==> config.mk <==
export PLATFORM = asap7
export DESIGN_NAME = md_seq_ctrl
export DESIGN_NICKNAME = d
export VERILOG_FILES = /design/src/rtl/md_seq_ctrl_pkg.sv /design/src/rtl/md_div_step.sv /design/src/rtl/md_seq_ctrl.sv
export SDC_FILE = /design/constraint.sdc
export NUM_CORES = 1
export LEC_CHECK = 0
export ABC_AREA = 1
export BUFFER_PORTS_ARGS = -buffer_cell BUFx3_ASAP7_75t_R
export CELL_PAD_IN_SITES_DETAIL_PLACEMENT = 0
export CELL_PAD_IN_SITES_GLOBAL_PLACEMENT = 1
export CORE_ASPECT_RATIO = 0.8
export CORE_MARGIN = 1
export CORE_UTILIZATION = 47
export CORNER = BC
export CTS_CLUSTER_DIAMETER = 15
export DETAILED_ROUTE_END_ITERATION = 8
export PLACE_DENSITY_LB_ADDON = 0.1
export SLEW_MARGIN = 20
export SYNTH_ARGS = -nofsm -noshare
export SYNTH_HDL_FRONTEND = slang
export SYNTH_SLANG_ARGS = --single-unit
==> constraint.sdc <==
# times in ps, capacitances in fF
create_clock -name clk -period 410 [get_ports clk]
set_input_delay 102.5 -clock clk [delete_from_list [all_inputs] [get_ports clk]]
set_output_delay 102.5 -clock clk [all_outputs]
set_load 2 [all_outputs]
==> src/rtl/md_seq_ctrl_pkg.sv <==
// Shared definitions for the multiply/divide sequencer: operation codes,
// FSM state encodings and default widths.
package md_seq_ctrl_pkg;

  localparam int MD_DATA_W    = 32;
  localparam int MD_CNT_W     = 6;
  localparam int MD_OP_LENGTH = 2;

  localparam logic [MD_OP_LENGTH-1:0] MD_OP_MULT  = 2'd0;
  localparam logic [MD_OP_LENGTH-1:0] MD_OP_MULTU = 2'd1;
  localparam logic [MD_OP_LENGTH-1:0] MD_OP_DIV   = 2'd2;
  localparam logic [MD_OP_LENGTH-1:0] MD_OP_DIVU  = 2'd3;

  typedef enum logic [1:0] {
    MD_ST_IDLE = 2'd0,
    MD_ST_MUL  = 2'd1,
    MD_ST_DIV  = 2'd2,
    MD_ST_DONE = 2'd3
  } md_state_e;

  function automatic logic md_op_is_div(input logic [MD_OP_LENGTH-1:0] op);
    return (op == MD_OP_DIV) || (op == MD_OP_DIVU);
  endfunction

  function automatic logic md_op_is_signed(input logic [MD_OP_LENGTH-1:0] op);
    return (op == MD_OP_MULT) || (op == MD_OP_DIV);
  endfunction

endpackage

==> src/rtl/md_div_step.sv <==
// One combinational restoring-divide step on unsigned magnitudes:
// shift the next dividend bit into the remainder and subtract if it fits.
module md_div_step
  import md_seq_ctrl_pkg::*;
#(
  parameter int DATA_W = MD_DATA_W
) (
  input  logic [DATA_W-1:0] i_rem,
  input  logic [DATA_W-1:0] i_quo,
  input  logic [DATA_W-1:0] i_divisor,
  output logic [DATA_W-1:0] o_rem,
  output logic [DATA_W-1:0] o_quo
);

  logic [DATA_W:0] w_trial;
  logic [DATA_W:0] w_diff;
  logic            w_fits;

  // Remainder stays below the divisor, so a clear borrow bit means the trial fits.
  assign w_trial = {i_rem, i_quo[DATA_W-1]};
  assign w_diff  = w_trial - {1'b0, i_divisor};
  assign w_fits  = ~w_diff[DATA_W];

  assign o_rem = w_fits ? w_diff[DATA_W-1:0] : w_trial[DATA_W-1:0];
  assign o_quo = {i_quo[DATA_W-2:0], w_fits};

endmodule

==> src/rtl/md_seq_ctrl.sv <==
// Multi-cycle MULT/MULTU/DIV/DIVU sequencer owning HI/LO, with pipeline stall request.
// Define MD_DIV_EN to include the restoring divider; otherwise DIV/DIVU complete at once with HI/LO unchanged.
module md_seq_ctrl
  import md_seq_ctrl_pkg::*;
#(
  parameter int DATA_W = MD_DATA_W,
  parameter int CNT_W  = MD_CNT_W
) (
  input  logic                    clk,
  input  logic                    rst,
  input  logic                    start,
  input  logic [MD_OP_LENGTH-1:0] md_op,
  input  logic [DATA_W-1:0]       srcA,
  input  logic [DATA_W-1:0]       srcB,
  input  logic                    flush,
  input  logic [1:0]              hilo_we,
  input  logic [DATA_W-1:0]       hilo_wdata,
  output logic                    busy,
  output logic                    stall_req,
  output logic                    done,
  output logic                    div_by_zero,
  output logic [DATA_W-1:0]       hi,
  output logic [DATA_W-1:0]       lo
);

  md_state_e           r_state, w_next_state;
  logic [CNT_W-1:0]    r_cnt;
  logic [DATA_W-1:0]   r_acc_hi, r_acc_lo, r_opnd;
  logic [DATA_W-1:0]   r_hi, r_lo;
  logic                r_neg_res;

  logic                w_is_div, w_a_neg, w_b_neg;
  logic [DATA_W-1:0]   w_a_mag, w_b_mag;
  logic [DATA_W:0]     w_mul_sum;
  logic [DATA_W-1:0]   w_mul_hi, w_mul_lo;
  logic [2*DATA_W-1:0] w_prod, w_prod_fix;

  assign w_is_div = md_op_is_div(md_op);
  assign w_a_neg  = md_op_is_signed(md_op) & srcA[DATA_W-1];
  assign w_b_neg  = md_op_is_signed(md_op) & srcB[DATA_W-1];
  // Unsigned negation maps 0x80000000 onto itself, i.e. the magnitude 2^31.
  assign w_a_mag  = w_a_neg ? -srcA : srcA;
  assign w_b_mag  = w_b_neg ? -srcB : srcB;

  // Shift-add step: acc_hi is the partial product, acc_lo the remaining multiplier bits.
  assign w_mul_sum  = {1'b0, r_acc_hi} + (r_acc_lo[0] ? {1'b0, r_opnd} : '0);
  assign w_mul_hi   = w_mul_sum[DATA_W:1];
  assign w_mul_lo   = {w_mul_sum[0], r_acc_lo[DATA_W-1:1]};
  assign w_prod     = {w_mul_hi, w_mul_lo};
  assign w_prod_fix = r_neg_res ? -w_prod : w_prod;

`ifdef MD_DIV_EN
  logic              r_neg_rem, r_dbz;
  logic              w_b_zero;
  logic [DATA_W-1:0] w_div_rem, w_div_quo, w_quo_fix, w_rem_fix;

  assign w_b_zero = (srcB == '0);

  md_div_step #(.DATA_W(DATA_W)) u_div_step (
    .i_rem     (r_acc_hi),
    .i_quo     (r_acc_lo),
    .i_divisor (r_opnd),
    .o_rem     (w_div_rem),
    .o_quo     (w_div_quo)
  );

  assign w_quo_fix   = r_neg_res ? -w_div_quo : w_div_quo;
  assign w_rem_fix   = r_neg_rem ? -w_div_rem : w_div_rem;
  assign div_by_zero = r_dbz;
`else
  assign div_by_zero = 1'b0;
`endif

  // NOTE: sequential state uses non-blocking assignments so every flop samples pre-edge values.
  always_ff @(posedge clk) begin
    if (rst) r_state <= MD_ST_IDLE;
    else     r_state <= w_next_state;
  end

  // NOTE: give every always_comb output a default first so no path infers a latch.
  always_comb begin
    w_next_state = r_state;
    case (r_state)
      MD_ST_IDLE: begin
        if (start) begin
          if (!w_is_div)      w_next_state = MD_ST_MUL;
`ifdef MD_DIV_EN
          else if (!w_b_zero) w_next_state = MD_ST_DIV;
`endif
          else                w_next_state = MD_ST_DONE;
        end
      end
      MD_ST_MUL, MD_ST_DIV: begin
        if (flush)              w_next_state = MD_ST_IDLE;
        else if (r_cnt == '0)   w_next_state = MD_ST_DONE;
      end
      default: w_next_state = MD_ST_IDLE;
    endcase
  end

  always_comb begin
    busy = 1'b0;
    done = 1'b0;
    case (r_state)
      MD_ST_MUL, MD_ST_DIV: busy = 1'b1;
      MD_ST_DONE:           done = 1'b1;
      default: ;
    endcase
    stall_req = busy | (start & (r_state == MD_ST_IDLE));
  end

  // NOTE: the whole datapath is reset because HI/LO and the counter have architectural reset values.
  always_ff @(posedge clk) begin
    if (rst) begin
      r_cnt     <= '0;
      r_acc_hi  <= '0;
      r_acc_lo  <= '0;
      r_opnd    <= '0;
      r_neg_res <= 1'b0;
      r_hi      <= '0;
      r_lo      <= '0;
`ifdef MD_DIV_EN
      r_neg_rem <= 1'b0;
      r_dbz     <= 1'b0;
`endif
    end else begin
`ifdef MD_DIV_EN
      r_dbz <= 1'b0;
`endif
      case (r_state)
        MD_ST_IDLE: begin
          if (hilo_we[1]) r_hi <= hilo_wdata;
          if (hilo_we[0]) r_lo <= hilo_wdata;
          if (start) begin
            r_cnt     <= CNT_W'(DATA_W - 1);
            r_acc_hi  <= '0;
            r_acc_lo  <= w_is_div ? w_a_mag : w_b_mag;
            r_opnd    <= w_is_div ? w_b_mag : w_a_mag;
            r_neg_res <= w_a_neg ^ w_b_neg;
`ifdef MD_DIV_EN
            r_neg_rem <= w_a_neg;
            r_dbz     <= w_is_div & w_b_zero;
`endif
          end
        end
        MD_ST_MUL: begin
          r_acc_hi <= w_mul_hi;
          r_acc_lo <= w_mul_lo;
          if (r_cnt != '0) r_cnt <= r_cnt - 1'b1;
          else if (!flush) begin
            r_hi <= w_prod_fix[2*DATA_W-1:DATA_W];
            r_lo <= w_prod_fix[DATA_W-1:0];
          end
        end
`ifdef MD_DIV_EN
        MD_ST_DIV: begin
          r_acc_hi <= w_div_rem;
          r_acc_lo <= w_div_quo;
          if (r_cnt != '0) r_cnt <= r_cnt - 1'b1;
          else if (!flush) begin
            r_hi <= w_rem_fix;
            r_lo <= w_quo_fix;
          end
        end
`endif
        MD_ST_DONE: begin
          if (hilo_we[1]) r_hi <= hilo_wdata;
          if (hilo_we[0]) r_lo <= hilo_wdata;
        end
        default: ;
      endcase
    end
  end

  assign hi = r_hi;
  assign lo = r_lo;

endmodule

### Yosys cells after proc, flatten, opt, wreduce, memory -nomap -nowiden

Cells that the tools add are included.

| word-level totals | value |
|---|---|
| RAM bits | 0 |
| latch bits | 0 |
| word-level logic and storage cells | 74 |
| bits of input ports | 104 |
| register bits after elaboration | 169 |
| memories | 0 |
| output and inout bits | 68 |
| memory bits (read-only) | 0 |

| operators by class | value |
|---|---|
| reduce and logical (&&, ||, !) cells | 16 |
| multiplexer cells | 28 |
| add/sub/neg operators | 5 |
| equal/unequal tests | 12 |
| shifts and indexed selects | 0 |
| $lt $le $gt $ge | 0 |
| multiply operators | 0 |
| div/mod/pow operators | 0 |
| bitwise operators | 5 |

Operators by type and width:

| kind | number |
|---|---|
| 32-bit 2-to-1 mux | 13 |
| 32-bit case mux with 2 select lines | 4 |
| 64-bit 2-to-1 mux | 1 |
| 32-bit negator | 2 |
| 64-bit negator | 1 |
| 32-bit by 32-bit adder with 33-bit output | 1 |
| 6-bit 2-to-1 mux | 2 |
| 6-bit case mux with 2 select lines | 1 |
| 2-bit == test (second input constant) | 4 |
| 2-bit 2-to-1 mux | 4 |
| 2-bit != test (second input constant) | 4 |
| 4-bit AND reduction | 2 |
| 6-bit logical NOT | 1 |
| 2-bit AND reduction | 3 |
| 6-bit nonzero test | 1 |
| 6-bit by 1-bit subtractor with 6-bit output (second input constant) | 1 |
| 2-bit logical NOT | 2 |
| 2-bit by 1-bit != test with 1-bit output (second input constant) | 2 |
| 2-bit case mux with 2 select lines | 1 |
| 2-bit nonzero test | 2 |
| 2-bit OR reduction | 2 |
| 1-bit bitwise AND | 3 |
| 3-bit != test (second input constant) | 1 |
| 3-bit AND reduction | 1 |
| other kinds (5) | 7 |

### Longest topological paths before layout

Gate-level depths: netlist of run 1.

| logic depth | value |
|---|---|
| depth in word-level cells | 7 |
| gate-level depth with buffers | 22 |
| mapped depth without buffers | 19 |

### Worst setup path before layout of run 1

No wires, ideal clock.

| timing path | value |
|---|---|
| kind | register to register |
| from | register r_acc_lo[0] |
| to | register r_hi[24], in the netlist hi[24] |
| path slack | 30.4 ps |
| data required time | 394.6 ps |
| clock period less this slack | 379.6 ps |
| buffers on the path | 3 |
| cell stages (with the launch flop) | 22 |
| setup time | 15.4 ps |
| arrival | 364.2 ps |
| path through | DFFHQNx1 > BUFx12f > BUFx12f > BUFx12f > NOR2x2 > AND2x2 > FAx1 > INVx1 > NAND3x1 > NOR2x1 > OAI21x1 > XOR2x2 > NAND2x2 > INVx2 > NAND2x2 > NOR2x1 > NAND2x2 > NOR2x2 > NAND3x2 > NAND2x1 > OR2x2 > AOI21x1 |

| between the ends | value |
|---|---|
| longest elaborated chain between the ends | 7 |

Ends and longest elaborated chain:

| element | RTL line | text |
|---|---|---|
| from (decl) | md_seq_ctrl.sv:28 | `logic [DATA_W-1:0] r_acc_hi, r_acc_lo, r_opnd;` |
| from (signal assigned) | md_seq_ctrl.sv:137 | `r_acc_lo <= w_is_div ? w_a_mag : w_b_mag;` |
| from (signal assigned) | md_seq_ctrl.sv:148 | `r_acc_lo <= w_mul_lo;` |
| 32-bit 2-to-1 mux * | md_seq_ctrl.sv:46 | `assign w_mul_sum = {1'b0, r_acc_hi} + (r_acc_lo[0] ? {1'b0, r_opnd} : '0);` |
| 32-bit by 32-bit adder with 33-bit output * | md_seq_ctrl.sv:46 |  |
| 64-bit negator | md_seq_ctrl.sv:50 | `assign w_prod_fix = r_neg_res ? -w_prod : w_prod;` |
| 64-bit 2-to-1 mux * | md_seq_ctrl.sv:50 |  |
| 32-bit 2-to-1 mux * | md_seq_ctrl.sv:150 | `else if (!flush) begin` |
| 32-bit 2-to-1 mux * | md_seq_ctrl.sv:149 | `if (r_cnt != '0) r_cnt <= r_cnt - 1'b1;` |
| 32-bit case mux with 2 select lines * | md_seq_ctrl.sv:130 | `case (r_state)` |
| to (signal assigned) | md_seq_ctrl.sv:132 | `if (hilo_we[1]) r_hi <= hilo_wdata;` |
| to (signal assigned) | md_seq_ctrl.sv:151 | `r_hi <= w_prod_fix[2*DATA_W-1:DATA_W];` |
| to (signal assigned) | md_seq_ctrl.sv:167 | `if (hilo_we[1]) r_hi <= hilo_wdata;` |
| to (decl) | md_seq_ctrl.sv:29 | `logic [DATA_W-1:0] r_hi, r_lo;` |

Every way passes the cells marked *; elsewhere a longest branch is shown, timed or not. The select of a mux whose other input is x is not followed.
A chain may end at the register's enable or synchronous reset.

### Worst setup path after layout of run 1

| timing path | value |
|---|---|
| from | register r_acc_lo[0] |
| to | register r_hi[26], in the netlist hi[26] |

Same word-level chain as after synthesis.

==> summary.md, run 1 <==
| Metric | Value |
|---|---|
| Sequential area share after synthesis | `0.206` |
| Number of synthesized register bits | `169` |
| Total number of H-tree levels | `4` |
| Via count | `19000` |
| Max VDD drop | `5.85 mV` |
| Post-Syn Area | `239 um^2` |
| Clock Sinks | `169` |
| Wire length on M2 | `3130 um` |
| Final WS setup | `15.4 ps` |
| Routed wire per std cell | `2.82 um` |
| R2r startpoint | `r_acc_lo[0]` |
| Status | `finished, final reports clean` |
| DR pass1 iterations | `4` |
| CP most frequent cell | `AOI21x1` |
| Full die area | `603 um^2` |
| First-pass GRT wire length | `9970 um` |
| Leading area contributor after synthesis | `DFFHQNx1` |
| Adder-cell share of the synthesized area | `0.000854` |
| CP arrival | `447 ps` |
| Final #Nets | `2361` |
| Post-Synthesis Net Count | `2243` |
| Largest net degree at the start of global routing | `101` |
| Worst-margin pin slew | `235 ps` |
| Xor and xnor area share after synthesis | `0.0813` |
| Power Density | `16800 nW/um^2` |
| Fin. max-slew vios | `0` |
| GPL Wtd Cong | `0.622` |
| Slowest CP cell | `DFFHQNx2` |
| HP Start | `hi[7]` |
| WHS | `40.8 ps` |
| Die H | `22.2 um` |
| Hold Fails Final Rpt | `0` |
| Area Growth Syn to Fin | `9.68%` |
| HPWL after DPL | `5640 um` |
| Pwr Total | `4.41 mW` |
| Placed cell areas | `254 um^2` |
| Grt ovf | `0` |
| CP required | `463 ps` |
| Max cap viols | `0` |
| Number of global-route vias before repair | `16400` |
| Synth Instances | `2138` |
| Tot GR Track Use | `0.138` |
| Die Wd | `27.2 um` |
| FMAX | `2530 MHz` |
| Sw Pwr | `1.94 mW` |
| Filler cells | `2803` |
| Antenna-violating nets left | `0` |
| Synth top area share | `0.206` |
| Clock buffer depth | `2` |
| Area of the multi-input gates | `168 um^2` |
| Reg power frac | `0.253` |
| Register area | `49.3 um^2` |
| DR iter-0 viols | `362` |
| YS warnings | `1` |
| Leak | `171 nW` |
| Most used DFF post-synth | `DFFHQNx1` |
| Async S/R FF share, synth | `0` |
| Syn Area/Cell | `0.112 um^2` |
| Final setup vio count | `0` |
| Worst path cell trace | `BUFx6f -> BUFx3 -> NOR2x2 -> XOR2x2 -> NOR2x2 -> NAND2x1 -> OAI21x1 -> AOI21x1 -> XNOR2x2 -> NAND2x1 -> NOR2x2 -> NAND2x1 -> NOR2x1 -> AOI21x1 -> AOI21x1 -> AOI21x1` |
| M4 wire length | `815 um` |
| Fin util | `0.522` |
| Max stage delay on crit path | `57 ps` |
| P_int | `2.47 mW` |
| Placement Setup Slack | `17.2 ps` |
| ANT cells | `0` |
| Simple-Gate Fraction of Synth Area | `0.313` |
| Unrepaired setup endpoints after global routing | `false` |
| Crit. End Element | `flip-flop` |
| Area contributors post-synth | `DFFHQNx1 (21%), NOR2x1 (8.5%), AOI21x1 (8.5%)` |
| Worst Hold Endpoint | `hi[7]` |
| Clock power share | `0.185` |
| Floorplan core area | `503 um^2` |
| Initial Utilization | `0.475` |
| Post-route DRC | `0` |
| Compound-Gate Fraction of Synth Area | `0.307` |
| Final min period | `395 ps` |
| Yosys cell types | `42` |
| CTS tree | `built` |
| Crit Path Max Fanout | `28` |
| HP Class | `reg2reg` |
| Non-Filler Instances | `2454` |
| Clock Latency Late Sink | `65 ps` |
| Vias per std cell | `7.73` |
| Final TNS setup | `0 ps` |
| Post-Route WL | `6910 um` |
| Port buffer count | `170` |
| Count leader, synth | `INVx1` |
| Main combinational cell family by area after synthesis | `simple AND/OR/NAND/NOR gates` |
| Cell row count | `74` |
| Fraction of layout cells with a size suffix above 1 | `0.287` |
| Top cells by count, synth | `INVx1 (297), NOR2x1 (232), NAND2x1 (211)` |
| Comb power frac | `0.562` |
| Reg2Reg Setup Slack | `15 ps` |
| R2R depth | `16` |
| Placed Cells | `2423` |
| Skew final | `7.37 ps` |
| Final period utilization | `0.962` |
| CTS root buf | `BUFx8` |
| Final instance area | `262 um^2` |
| WHS Path Cells | `1` |
| CTS Buf Count | `17` |
| R2R Path End | `hi[26]` |
| DR WL M3 | `2820 um` |
| Rel. slew slack | `0.266` |
| I/O pins | `172` |
| Startpoint type of the worst setup path | `flip-flop` |
| Critical path class | `reg2reg` |
| Sw Ratio | `0.440` |
| Clk slew on worst S/H paths | `12 ps` |
==> registers in the layout (all words and copies together), names as in the netlist <==
| register | count |
|---|---|
| hi | 32 |
| lo | 32 |
| r_acc_hi | 32 |
| r_acc_lo | 32 |
| r_cnt | 6 |
| r_neg_res | 1 |
| r_opnd | 32 |
| r_state | 2 |
==> cell type report <==
| class | count | share of cell area |
|---|---|---|
| Sequential cell | 169 | 0.188 |
| Tap cell | 186 | 0.0207 |
| Multi-Input combinational cell | 1559 | 0.640 |
| Inverter | 304 | 0.0513 |
| Clock inverter | 7 | 0.00378 |
| Timing Repair Buffer | 204 | 0.0692 |
| Clock buffer | 24 | 0.0270 |
| Tie cell | 1 | 0.000167 |
==> worst max-delay path by stage <==
stage | from | end | slack (ps) | depth (start not counted)
after floorplan | r_acc_lo[0] | hi[24] | 30 | 21
after global placement | r_acc_lo[0] | hi[26] | 21 | 16
after detailed placement | r_acc_lo[0] | hi[26] | 17 | 16
after CTS | r_acc_lo[0] | hi[26] | 18 | 16
after global routing | r_acc_lo[0] | hi[24] | 4 | 17
final | r_acc_lo[0] | hi[26] | 15 | 16
==> power by group through the flow <==
stage / combinational, mW / clock (mW) / sequential, mW
after floorplan: 2.07 / 0 / 1.08
after global placement: 2.44 / 0 / 1.13
after detailed placement: 2.45 / 0 / 1.13
after CTS: 2.45 / 0.819 / 1.11
after global routing: 2.57 / 0.840 / 1.13
final: 2.47 / 0.815 / 1.11
==> logic make-up after synthesis <==
group / after synthesis
simple gates: 771
compound gates: 666
buf+inv: 409
flops: 169
xor+xnor: 121
fa+ha+maj: 1
other cells: 1
==> critical path: cells and delay by family (launching register included) <==
kind	cells	cell delay (ps)
AND/OR/NAND/NOR	7	117
XOR/XNOR	2	68
buffers and inverters	2	65
AO/OA/AOI/OAI	5	60
flip-flops	1	57
==> layout by cell type, fill, tap and decap left out, types with 5 or more instances in the layout <==
cell type | Yosys | final
AND2x2 | 93 | 93
AND3x1 | 64 | 64
AND4x1 | 14 | 14
AO21x1 | 209 | 209
AO32x1 | 10 | 10
AOI211x1 | 10 | 10
AOI21x1 | 174 | 174
AOI221x1 | 24 | 24
BUFx16f | 0 | 16
BUFx3 | 0 | 199
BUFx6f | 2 | 5
DFFHQNx1 | 169 | 168
INVx1 | 297 | 295
INVx2 | 7 | 8
NAND2x1 | 211 | 211
NAND2x2 | 24 | 24
NAND3x1 | 28 | 28
NOR2x1 | 232 | 231
NOR2x2 | 25 | 26
NOR3x1 | 13 | 13
OA211x2 | 26 | 26
OA21x2 | 91 | 91
OAI21x1 | 109 | 109
OR2x2 | 18 | 18
OR3x1 | 5 | 5
OR4x1 | 31 | 31
XNOR2x2 | 21 | 21
XOR2x2 | 98 | 98
==> repair_timing <==
| item | in CTS | in global routing |
|---|---|---|
| endpoints found under the setup margin | 0 | 2 |
| hold buffers | 0 | 0 |
| setup buffers | 0 | 0 |
| gates resized for setup | 0 | 1 |
==> per-layer routing <==
layer,global-route usage,vias to the layer above,part of all wire
M7,0,-,0
M6,0,0,0
M5,0.0282,0,0.022
M4,0.0519,126,0.12
M3,0.227,1237,0.41
M2,0.370,10300,0.45
M1,-,7252,-
Note: power is estimated with default switching activity, not from simulation.
==> inputs of run 2 (changes only) <==
--- a/config.mk
+++ b/config.mk
@@ -6,7 +6,7 @@
 export NUM_CORES = 1
 export LEC_CHECK = 0
 export ABC_AREA = 1
-export BUFFER_PORTS_ARGS = -buffer_cell BUFx3_ASAP7_75t_R
+export BUFFER_PORTS_ARGS = -buffer_cell BUFx2_ASAP7_75t_R
 export CELL_PAD_IN_SITES_DETAIL_PLACEMENT = 0
 export CELL_PAD_IN_SITES_GLOBAL_PLACEMENT = 1
 export CORE_ASPECT_RATIO = 0.8
==> run 2 against run 1 <==
Non-clock buffer count shrank 3. Critical path depth up 1. Sequential power is essentially flat. First-iteration DRC count down 2.8%. Global-route usage grew 0.14 points. Clock-buffer cell count unchanged. Critical path type unchanged. Largest cell class unchanged. Largest power group unchanged.
==> summary.md, run 2 (same netlist as run 1, synthesis figures left out) <==
| Metric | Value |
|---|---|
| Status | `finished, final reports clean` |
| Tot GR Track Use | `0.139` |
| Final instance area | `260 um^2` |
| Max stage delay on crit path | `66 ps` |
| Skew final | `7.09 ps` |
| Clk slew on worst S/H paths | `12 ps` |
| CP delay by family, top | `simple AND/OR/NAND/NOR gates` |
| Fraction of layout cells with a size suffix above 1 | `0.287` |
| Area Growth Syn to Fin | `8.68%` |
| Filler cells | `2792` |
| Post-route DRC | `0` |
| Die Wd | `27.2 um` |
| Via count | `19000` |
| Routed wire per std cell | `2.86 um` |
| DR WL M3 | `2880 um` |
| First-pass GRT wire length | `10000 um` |
| Slowest CP cell | `DFFHQNx1` |
| CP most frequent cell | `NOR2x1` |
| Max cap viols | `0` |
| Hold-fix buffers, CTS | `0` |
| Register area | `49.3 um^2` |
| CTS resizes | `0` |
| Placed cell areas | `251 um^2` |
| Worst-margin pin slew | `263 ps` |
| DR iter-0 viols | `352` |
| Postcts setup bufs | `0` |
| Final #Nets | `2358` |
| GPL Wtd Cong | `0.619` |
| Vias per std cell | `7.77` |
| Rel. slew slack | `0.177` |
| Crit. End Element | `flip-flop` |
| Power Density | `16800 nW/um^2` |
| Crit Path Max Fanout | `8` |
| Most frequent cells in the layout | `INVx1 (294), NOR2x1 (231), NAND2x1 (211)` |
| Max VDD drop | `6.38 mV` |
| Commonest non-fill, non-tap cell in the layout | `INVx1` |
| Number of global-route vias before repair | `16400` |
| HP Class | `reg2reg` |
| DR pass1 iterations | `4` |
| Post-Route WL | `7000 um` |
| CP required | `461 ps` |
| HPWL after DPL | `5670 um` |
| Final min period | `388 ps` |
| CTS tree | `built` |
| CP arrival | `438 ps` |
| Final period utilization | `0.946` |
| I/O pins | `172` |
| Worst path cell trace | `BUFx3 -> NOR2x1 -> XOR2x2 -> NOR2x1 -> AOI21x1 -> OAI21x1 -> XOR2x2 -> NOR2x1 -> NAND2x2 -> NOR2x1 -> NAND2x2 -> NOR2x2 -> NAND2x2 -> NOR2x1 -> NAND2x1 -> NAND3x1 -> AOI21x1` |
| Final setup vio count | `0` |
| Fin. max-slew vios | `0` |
| Buffers & Inverters on Critical Path | `1` |
| Clock buffer depth | `2` |
| Die H | `22.2 um` |
| Leak | `167 nW` |
| Area of the multi-input gates | `168 um^2` |
| Wire length on M2 | `3220 um` |
| CTS Buf Count | `17` |
| Hold Fails Final Rpt | `0` |
| Floorplan core area | `503 um^2` |
| Antenna-violating nets left | `0` |
| M4 wire length | `792 um` |
| Unrepaired setup endpoints after global routing | `false` |
| Cell row count | `74` |
| Critical path class | `reg2reg` |
| ANT cells | `0` |
| Final TNS setup | `0 ps` |
| Pwr Total | `4.37 mW` |
| Grt ovf | `0` |
| CTS root buf | `BUFx8` |
| FMAX | `2580 MHz` |
| Startpoint type of the worst setup path | `flip-flop` |
| Port buffer count | `170` |
| Full die area | `603 um^2` |
| Initial Utilization | `0.475` |
| Clock Latency Late Sink | `65 ps` |
| Clock Sinks | `169` |
| Total number of H-tree levels | `4` |
| Largest net degree at the start of global routing | `74` |
==> run 2: per-stage QoR <==
stage / hold WS, ps / instances / setup WS [ps] / utilization
4_1_cts: 41.5 / 2451 / 22.3 / 0.517
5_1_grt: 42.6 / 2451 / 10.6 / 0.517
3_3_place_gp: 40.5 / 2420 / 26.3 / 0.500
3_5_place_dp: 41.0 / 2420 / 21.7 / 0.500
2_1_floorplan: 39.1 / 2138 / 30.4 / -
6_report: 41.1 / 2451 / 22.3 / 0.517
==> run 2: final timing paths <==
kind         cells past startpoint         from  slack (ps)     end
max                             17  r_acc_lo[0]          22  hi[28]
min                              1        hi[7]          41   hi[7]
max reg2reg                     17  r_acc_lo[0]          22  hi[28]
min reg2reg                      1        hi[7]          41   hi[7]
==> run 2: layer usage <==
metal / GRT usage / up-vias / share of wire
M7: 0 / - / 0
M6: 0 / 0 / 0
M5: 0.0225 / 2 / 0.016
M4: 0.0525 / 112 / 0.11
M3: 0.235 / 1221 / 0.41
M2: 0.372 / 10500 / 0.46
M1: - / 7247 / -
==> run 2: cell type report <==
| cell class | count | area share |
|---|---|---|
| clock buffers | 24 | 0.0268 |
| repair buffers | 201 | 0.0593 |
| tie cells | 1 | 0.000168 |
| flip-flops and latches | 169 | 0.190 |
| clock inverters | 7 | 0.00550 |
| multi-input cells | 1559 | 0.646 |
| well taps | 186 | 0.0209 |
| inverters | 304 | 0.0518 |
==> run 2: report_power, final <==
group	switching [mW]	total, mW	internal, mW
registers	0.176	1.12	0.939
clock network	0.307	0.808	0.501
logic	1.47	2.45	0.980
==> inputs of run 3 (changes only) <==
--- a/config.mk
+++ b/config.mk
@@ -15,7 +15,7 @@
 export CORNER = BC
 export CTS_CLUSTER_DIAMETER = 15
 export DETAILED_ROUTE_END_ITERATION = 8
-export PLACE_DENSITY_LB_ADDON = 0.1
+export PLACE_DENSITY_LB_ADDON = 0.08
 export SLEW_MARGIN = 20
 export SYNTH_ARGS = -nofsm -noshare
 export SYNTH_HDL_FRONTEND = slang
==> run 3 against run 2 <==
Routed wire length fell by 0.67%. Non-clock buffer count decreased by 2. Global-route usage fell by 0.065 points. Largest cell class unchanged. Utilization is 0.10 points higher.
==> summary.md, run 3 (same netlist as run 1, synthesis figures left out) <==
| Metric | Value |
|---|---|
| Power Density | `16900 nW/um^2` |
| Post-route DRC | `0` |
| FMAX | `2520 MHz` |
| Sw Ratio | `0.446` |
| P_int | `2.43 mW` |
| Final #Nets | `2356` |
| Cell row count | `74` |
| Antenna-violating nets left | `0` |
| Status | `finished, final reports clean` |
| Max VDD drop | `5.46 mV` |
| Clk slew on worst S/H paths | `12 ps` |
| Area Growth Syn to Fin | `8.89%` |
| ANT cells | `0` |
| Fin. max-slew vios | `0` |
| CP required | `463 ps` |
| Leak | `167 nW` |
| Sw Pwr | `1.96 mW` |
| Final TNS setup | `0 ps` |
| HPWL after DPL | `5650 um` |
| Total number of H-tree levels | `4` |
| DR WL M3 | `2850 um` |
| DR pass1 iterations | `4` |
| First-pass GRT wire length | `10000 um` |
| GPL Wtd Cong | `0.616` |
| CTS resizes | `0` |
| Number of global-route vias before repair | `16300` |
| Vias per std cell | `7.83` |
| CTS root buf | `BUFx8` |
| Final min period | `397 ps` |
| CTS Buf Count | `17` |
| CTS tree | `built` |
| Clock Sinks | `169` |
| Tot GR Track Use | `0.138` |
| CP arrival | `450 ps` |
| Via count | `19200` |
| Clock Latency Late Sink | `65 ps` |
| Final period utilization | `0.969` |
| Fin util | `0.518` |
| Hold Fails Final Rpt | `0` |
| HP Class | `reg2reg` |
| DR iter-0 viols | `304` |
| Floorplan core area | `503 um^2` |
| Comb power frac | `0.558` |
| Commonest non-fill, non-tap cell in the layout | `INVx1` |
| Post-Route WL | `6960 um` |
| Die H | `22.2 um` |
| Grt ovf | `0` |
| Critical path class | `reg2reg` |
| Skew final | `7.42 ps` |
| Routed wire per std cell | `2.84 um` |
| Clock buffer depth | `2` |
| Crit Path Max Fanout | `24` |
| Postcts setup bufs | `0` |
| Final instance area | `260 um^2` |
| Clock power share | `0.190` |
| Largest net degree at the start of global routing | `101` |
| Final setup vio count | `0` |
| M4 wire length | `873 um` |
| Fraction of layout cells with a size suffix above 1 | `0.286` |
| Placed cell areas | `251 um^2` |
| Most frequent cells in the layout | `INVx1 (294), NOR2x1 (231), NAND2x1 (211)` |
| Rel. slew slack | `0.175` |
| Wire length on M2 | `3130 um` |
| Worst-margin pin slew | `264 ps` |
| Full die area | `603 um^2` |
| Pwr Total | `4.39 mW` |
| Max cap viols | `0` |
| Die Wd | `27.2 um` |
| Reg power frac | `0.252` |
| Startpoint type of the worst setup path | `flip-flop` |
| Port buffer count | `170` |
| Crit. End Element | `flip-flop` |
| Hold-fix buffers, CTS | `0` |
| Initial Utilization | `0.475` |
| I/O pins | `172` |
| Unrepaired setup endpoints after global routing | `false` |
[run 3: power by group through the flow]
stage	Clock (mW)	Sequential (mW)	Combinational, mW
after floorplan	0	1.08	2.07
after global placement	0	1.13	2.42
after detailed placement	0	1.13	2.42
after CTS	0.837	1.10	2.43
after global routing	0.860	1.12	2.54
final	0.834	1.11	2.45
[run 3: stage by stage]
stage	hold slack (ps)	std cells	worst slack, ps
after floorplan	39.1	2138	30.4
after global placement	40.2	2417	24.4
after detailed placement	40.8	2417	20.8
after CTS	41.3	2449	24.8
after global routing	43.3	2450	1.30
final	40.7	2450	12.7
[run 3: per-layer routing]
metal,global-route usage,vias to the layer above
M7,0,-
M5,0.0208,2
M6,0,0
M2,0.373,10500
M3,0.233,1282
M4,0.0526,106
M1,-,7243
[run 3: final cells by class]
class | instances | area (um^2)
Fill cell | 2782 | 242
Multi-Input combinational cell | 1559 | 168
Sequential cell | 169 | 49.3
Timing Repair Buffer | 199 | 15.6
Inverter | 304 | 13.5
Clock buffer | 23 | 7.04
Tap cell | 186 | 5.42
Clock inverter | 9 | 1.68
Tie cell | 1 | 0.0437
[run 3: worst paths after layout]
check	slack [ps]	end	cells past startpoint	startpoint
worst min register to register	41	hi[7]	1	hi[7]
worst min-delay path	41	hi[7]	1	hi[7]
worst max register to register	13	hi[29]	17	r_acc_lo[0]
worst max-delay path	13	hi[29]	17	r_acc_lo[0]
[run 3: worst max-delay path, cell delays in order (launching register included)]
cell	delay (ps)
DFFHQNx1	58
BUFx6f	31
BUFx6f	26
OR3x2	30
NAND2x1	22
NOR2x2	21
NAND2x2	19
NOR2x1	12
NOR2x1	14
NAND2x1	8
XOR2x2	26
NAND2x1	14
NOR2x1	18
AOI21x1	25
NOR2x2	17
INVx2	10
OAI21x1	9
AOI21x1	9
